**src/rtl/fetch_unit_if.sv**
```systemverilog
// fetch_unit_if: instruction memory, decode handshake and control signals of the fetch unit
interface fetch_unit_if;
  logic [7:0]  inst_addr;
  logic [15:0] inst_data;
  logic [15:0] ir;
  logic [7:0]  ir_pc;
  logic        ir_valid;
  logic        ir_ready;
  logic        redirect_valid;
  logic [7:0]  redirect_addr;
  logic        halt_req;
  logic        halted;
  logic [15:0] fetch_count;
  modport master (
    output inst_addr, ir, ir_pc, ir_valid, halted, fetch_count,
    input  inst_data, ir_ready, redirect_valid, redirect_addr, halt_req
  );
  modport slave (
    input  inst_addr, ir, ir_pc, ir_valid, halted, fetch_count,
    output inst_data, ir_ready, redirect_valid, redirect_addr, halt_req
  );
endinterface

```
**src/rtl/fetch_unit.sv**
```systemverilog
// fetch_unit: three-cycle fetch FSM feeding one registered instruction to decode
module fetch_unit #(
  parameter logic [7:0] RESET_PC = 8'h00
) (
  input logic         clk,
  input logic         rst,
  fetch_unit_if.master bus
);
  typedef enum logic [1:0] {ISSUE, CAPTURE, HOLD, HALT} state_t;
  state_t      state_q;
  logic [7:0]  pc_q;
  logic [15:0] ir_q;
  logic [7:0]  ir_pc_q;
  logic        ir_valid_q;
  logic        halted_q;
  logic [15:0] fetch_count_q;
  assign bus.inst_addr   = pc_q;
  assign bus.ir          = ir_q;
  assign bus.ir_pc       = ir_pc_q;
  assign bus.ir_valid    = ir_valid_q;
  assign bus.halted      = halted_q;
  assign bus.fetch_count = fetch_count_q;
  // Sequencing with redirect taking precedence over halt, and halt over normal flow
  always_ff @(posedge clk or posedge rst) begin
    if (rst) begin
      state_q       <= ISSUE;
      pc_q          <= RESET_PC;
      ir_q          <= 16'h0000;
      ir_pc_q       <= 8'h00;
      ir_valid_q    <= 1'b0;
      halted_q      <= 1'b0;
      fetch_count_q <= 16'h0000;
    end else if (bus.redirect_valid) begin
      state_q    <= ISSUE;
      pc_q       <= bus.redirect_addr;
      ir_valid_q <= 1'b0;
      halted_q   <= 1'b0;
    end else if (bus.halt_req && state_q != HALT) begin
      state_q    <= HALT;
      ir_valid_q <= 1'b0;
      halted_q   <= 1'b1;
    end else begin
      case (state_q)
        ISSUE:   state_q <= CAPTURE;
        CAPTURE: begin
          ir_q       <= bus.inst_data;
          ir_pc_q    <= pc_q;
          pc_q       <= pc_q + 8'd1;
          ir_valid_q <= 1'b1;
          state_q    <= HOLD;
        end
        HOLD: if (bus.ir_ready) begin
          ir_valid_q    <= 1'b0;
          fetch_count_q <= fetch_count_q + 16'd1;
          state_q       <= ISSUE;
        end
        default: state_q <= HALT;
      endcase
    end
  end
endmodule

```
**src/flat_wrapper.sv**
```systemverilog
// flat-port wrapper written by rule: the top's interface ports become plain ports
module fetch_unit_flat 
#(
  parameter logic [7:0] RESET_PC = 8'h00
)
  (clk, rst, bus_inst_addr, bus_ir, bus_ir_pc, bus_ir_valid, bus_halted, bus_fetch_count, bus_inst_data, bus_ir_ready, bus_redirect_valid, bus_redirect_addr, bus_halt_req);
  fetch_unit_if bus_i ();
  input logic clk;
  input logic rst;
  output wire logic [$bits(bus_i.inst_addr)-1:0] bus_inst_addr;
  output wire logic [$bits(bus_i.ir)-1:0] bus_ir;
  output wire logic [$bits(bus_i.ir_pc)-1:0] bus_ir_pc;
  output wire logic [$bits(bus_i.ir_valid)-1:0] bus_ir_valid;
  output wire logic [$bits(bus_i.halted)-1:0] bus_halted;
  output wire logic [$bits(bus_i.fetch_count)-1:0] bus_fetch_count;
  input wire logic [$bits(bus_i.inst_data)-1:0] bus_inst_data;
  input wire logic [$bits(bus_i.ir_ready)-1:0] bus_ir_ready;
  input wire logic [$bits(bus_i.redirect_valid)-1:0] bus_redirect_valid;
  input wire logic [$bits(bus_i.redirect_addr)-1:0] bus_redirect_addr;
  input wire logic [$bits(bus_i.halt_req)-1:0] bus_halt_req;
  assign bus_inst_addr = bus_i.inst_addr;
  assign bus_ir = bus_i.ir;
  assign bus_ir_pc = bus_i.ir_pc;
  assign bus_ir_valid = bus_i.ir_valid;
  assign bus_halted = bus_i.halted;
  assign bus_fetch_count = bus_i.fetch_count;
  assign bus_i.inst_data = bus_inst_data;
  assign bus_i.ir_ready = bus_ir_ready;
  assign bus_i.redirect_valid = bus_redirect_valid;
  assign bus_i.redirect_addr = bus_redirect_addr;
  assign bus_i.halt_req = bus_halt_req;
  fetch_unit #(.RESET_PC(RESET_PC)) u_core (.clk(clk), .rst(rst), .bus(bus_i));
endmodule
```
**config.mk**
```make
export PLATFORM = ihp-sg13g2
export DESIGN_NAME = fetch_unit_flat
export DESIGN_NICKNAME = d
export VERILOG_FILES = /design/src/rtl/fetch_unit_if.sv /design/src/rtl/fetch_unit.sv /design/src/flat_wrapper.sv
export SDC_FILE = /design/constraint.sdc
export NUM_CORES = 1
export LEC_CHECK = 0
export BUFFER_PORTS_ARGS = -buffer_cell sg13g2_buf_2
export CORE_MARGIN = 30
export CORE_UTILIZATION = 30
export CTS_BUF_LIST = sg13g2_buf_2 sg13g2_buf_4 sg13g2_buf_8
export DETAILED_ROUTE_END_ITERATION = 10
export MAX_ROUTING_LAYER = Metal4
export PLACE_DENSITY = 0.54
export SLEW_MARGIN = 5
export SYNTH_ARGS = -nofsm -noshare
export SYNTH_HDL_FRONTEND = slang
export SYNTH_SLANG_ARGS = --single-unit
```
**constraint.sdc**
```tcl
create_clock -name clk -period 2 [get_ports clk]
set_input_delay 0.1 -clock clk [delete_from_list [all_inputs] [get_ports clk]]
set_output_delay 0.1 -clock clk [all_outputs]
set_load 0.1 [all_outputs]
```
==> summary.md <==
| Metric | Value |
|---|---|
| Status | `complete, no violations` |
| YS warnings | `1` |
| Critical Path Fanout Max | `8` |
| Fin Clk Skew | `0.004265 ns` |
| Die span in x | `179.0 um` |
| Period utilization | `0.6863` |
| Area Overhead vs Synth | `20.81%` |
| Via count | `1642` |
| Grt ovf | `0` |
| Clock power frac | `0.129` |
| DRT Pass-1 Iters | `4` |
| Syn Nets | `224` |
| Die height | `179.0 um` |
| Final-report hold violation count | `0` |
| RSZ-0062 raised after global routing | `false` |
| Clk sinks | `52` |
| TritonCTS clock tree | `built` |
| Worst r2r src | `u_core.state_q[1]` |
| Minimum clock period | `1.373 ns` |
| Initial antenna violation count | `0` |
| Deepest clock path buffer count | `2` |
| DRC | `0` |
| Placer Congestion | `between 0.6 and 0.7` |
| Core Box Area | `~14000 um^2` |
| HPWL Detailed | `7413 um` |
| Worst slew pin tran | `approximately 0.35 ns` |
| Hold wc startpoint | `bus_redirect_addr[2]` |
| DR WL/cell | `30.94 um` |
| H-tree depth | `3` |
| Pint | `2.012 mW` |
| Peak Freq | `728.5 MHz` |
| Syn avg cell area | `21.77 um^2` |
| Fraction of layout cells with a size suffix above 1 | `0.3108` |
| Worst slew margin | `0.8621` |
| Routed wire length | `9157 um` |
| Row count | `31` |
| Max-slew violation count | `0` |
| Antenna-violating nets left | `0` |
| Initial Utilization | `0.3056` |
| Hold depth | `3` |
| PostCTS Resize Cnt | `0` |
| Num CTS Buffers | `9` |
| Postcts setup bufs | `0` |
| Die area | `32030 um^2` |
| # IOs | `79` |
| Max-fanout violation count | `0` |
| Hold EP | `u_core.bus.inst_addr[2]` |
| Initial drt markers | `89` |
| Total power | `3.071 mW` |
| Worst Setup Start Kind | `register` |
| Net Switching | `~1.1 mW` |
| Leak | `572.2 nW` |
| Register share of total power | `0.559` |
| Reg2Reg Depth | `4` |
| Max-cap violations | `0` |
| R2R Path End | `u_core.bus.ir[9]` |
| GRT Overall Usage | `0.05466` |
| Sequential area share after synthesis | `0.6000` |
| Tap Cells | `0` |
| Largest net degree at the start of global routing | `9` |
| Synthesized instance count | `~200` |
| First-pass GRT wire length | `13490 um` |
| R2R Setup Slk | `0.63 ns` |
| Worst hold path class | `primary input to register` |
| P per Cell Area | `598.8 nW/um^2` |
| Comb pwr share | `0.312` |
| Crit. End Element | `register` |
| Endpoints failing setup | `0` |
| Vias in the first global route | `1857` |
| Hold_buf cts | `0` |
| Peak VDD IR | `4568 uV` |
| Layout fillers | `883` |
| Sw Ratio | `0.3447` |
| Setup CP Type | `register to register` |
| Clk pin slew, worst setup/hold paths | `approximately 0.050 ns` |
| Synth Register Bits | `52` |
| CP required | `approximately 2.1 ns` |
| Nets@finish | `323` |
| Vias per cell | `5.547` |
| IO buf count | `78` |
| Critical Path AT | `roughly 1.5 ns` |
| Antenna diodes | `0` |
| Setup TNS Final | `0 ns` |
| Yosys cell types | `28` |
| Later-pin clock latency in the skew report | `approximately 0.24 ns` |
| Cell Area, Synth | `between 4000 and 5000 um^2` |
| Root buffer cell | `buf_4` |
-- cell type report --
cell class	count	area, um^2	share of cell area
sequential	52	2547	0.4966
multi-input combinational	130	1566	0.3053
timing repair buffer	95	831.0	0.1620
clock buffer	9	130.6	0.02547
inverter	6	32.66	0.006367
clock inverter	4	21.77	0.004245
-- worst max path at each step --
| stage | from | end | slack [ns] | cells after the start |
|---|---|---|---|---|
| 2_1_floorplan | u_core.bus.fetch_count[3] | u_core.bus.fetch_count[9] | 0.61 | 5 |
| 3_3_place_gp | u_core.state_q[1] | u_core.bus.ir[4] | 0.67 | 4 |
| 3_5_place_dp | u_core.state_q[1] | u_core.bus.ir[3] | 0.60 | 4 |
| 4_1_cts | u_core.state_q[1] | u_core.bus.ir[9] | 0.58 | 4 |
| 5_1_grt | u_core.state_q[1] | u_core.bus.ir[2] | 0.50 | 4 |
| 6_report | u_core.state_q[1] | u_core.bus.ir[9] | 0.63 | 4 |
-- critical path: stages, from the launching register on --
cell,delay (ns)
dfrbpq_1,0.24
nand2b_2,0.20
nor3_2,0.31
buf_1,0.28
mux2_1,0.22
-- placed cells by master (no fill, tap or decap) --
master    count
inv_1        10
nor2b_1       3
nand3_1       5
and2_1        5
or3_1         1
a22oi_1       1
nor3_1        5
nand2_1      18
nand2b_1      3
buf_1        17
buf_4         9
nand4_1       9
mux2_1       24
or2_1         2
dfrbpq_1     52
o21ai_1       9
buf_2        78
xor2_1        4
nor3_2        2
and4_1        2
nand3b_1      3
and3_1        1
nand2b_2      1
nor4_2        2
xnor2_1      17
nor2_1        7
a21oi_1       4
nor4_1        1
or4_1         1
-- kinds of logic (layout without fill, tap and decap cells) --
| group | Yosys count | after routing | synth area share |
|---|---|---|---|
| AOI/OAI and AO/OA | 14 | 14 | 0.03033 |
| muxes | 24 | 24 | 0.1026 |
| and+or+nand+nor | 71 | 71 | 0.1641 |
| xor gates and xnor gates | 21 | 21 | 0.07180 |
| buffers and inverters | 13 | 114 | 0.03120 |
| DFF | 52 | 52 | 0.6000 |
-- sequential cells by signal, indices dropped and copies added (netlist names) --
register                cells
u_core.bus.fetch_count     16
u_core.bus.halted           1
u_core.bus.inst_addr        8
u_core.bus.ir              16
u_core.bus.ir_pc            8
u_core.bus.ir_valid         1
u_core.state_q              2
-- metrics by stage --
stage	hold WS [ns]	setup slack, ns	util	cell area, um^2	cells
after detailed placement	0.2687	0.5999	0.3582	4977	283
after global routing	0.003163	0.4998	0.3692	5129	296
after CTS	0.01001	0.5789	0.3692	5129	296
final	0.02590	0.6273	0.3692	5129	296
after global placement	0.2692	0.6717	0.3582	4977	283
after floorplan	0.1945	0.6055	-	4246	195
-- power groups by stage --
stage | sequential (mW) | clock [mW] | combinational [mW]
3_5_place_dp | 1.74 | 0 | 0.972
5_1_grt | 1.73 | 0.451 | 0.999
3_3_place_gp | 1.74 | 0 | 0.968
4_1_cts | 1.72 | 0.420 | 0.974
2_1_floorplan | 2.34 | 0 | 0.144
6_report | 1.72 | 0.396 | 0.959
-- cells in the mapped netlist, drive strengths merged --
| cell type | number | area [um^2] |
|---|---|---|
| a21oi | 4 | 36.29 |
| a22oi | 1 | 10.85 |
| and2 | 5 | 45.36 |
| and3 | 1 | 12.70 |
| and4 | 2 | 29.03 |
| buf | 7 | 99.79 |
| dfrbpq | 52 | 2547 |
| inv | 6 | 32.66 |
| mux2 | 24 | 435.5 |
| nand2 | 18 | 130.6 |
| nand2b | 4 | 41.73 |
| nand3 | 5 | 45.36 |
| nand3b | 3 | 38.10 |
| nand4 | 9 | 97.98 |
| nor2 | 7 | 50.80 |
| nor2b | 3 | 27.22 |
| nor3 | 7 | 78.02 |
| nor4 | 3 | 54.43 |
| o21ai | 9 | 81.65 |
| or2 | 2 | 18.14 |
| or3 | 1 | 12.70 |
| or4 | 1 | 14.52 |
| xnor2 | 17 | 246.8 |
| xor2 | 4 | 58.06 |
-- per-layer routing --
metal / wire length [um] / track usage / vias up
Metal1: - / - / 914
Metal5: 0 / - / -
Metal4: 22 / 0 / 0
Metal3: 4155 / 0.06437 / 8
Metal2: 4979 / 0.09689 / 720
(Power assumes the default switching activity.)
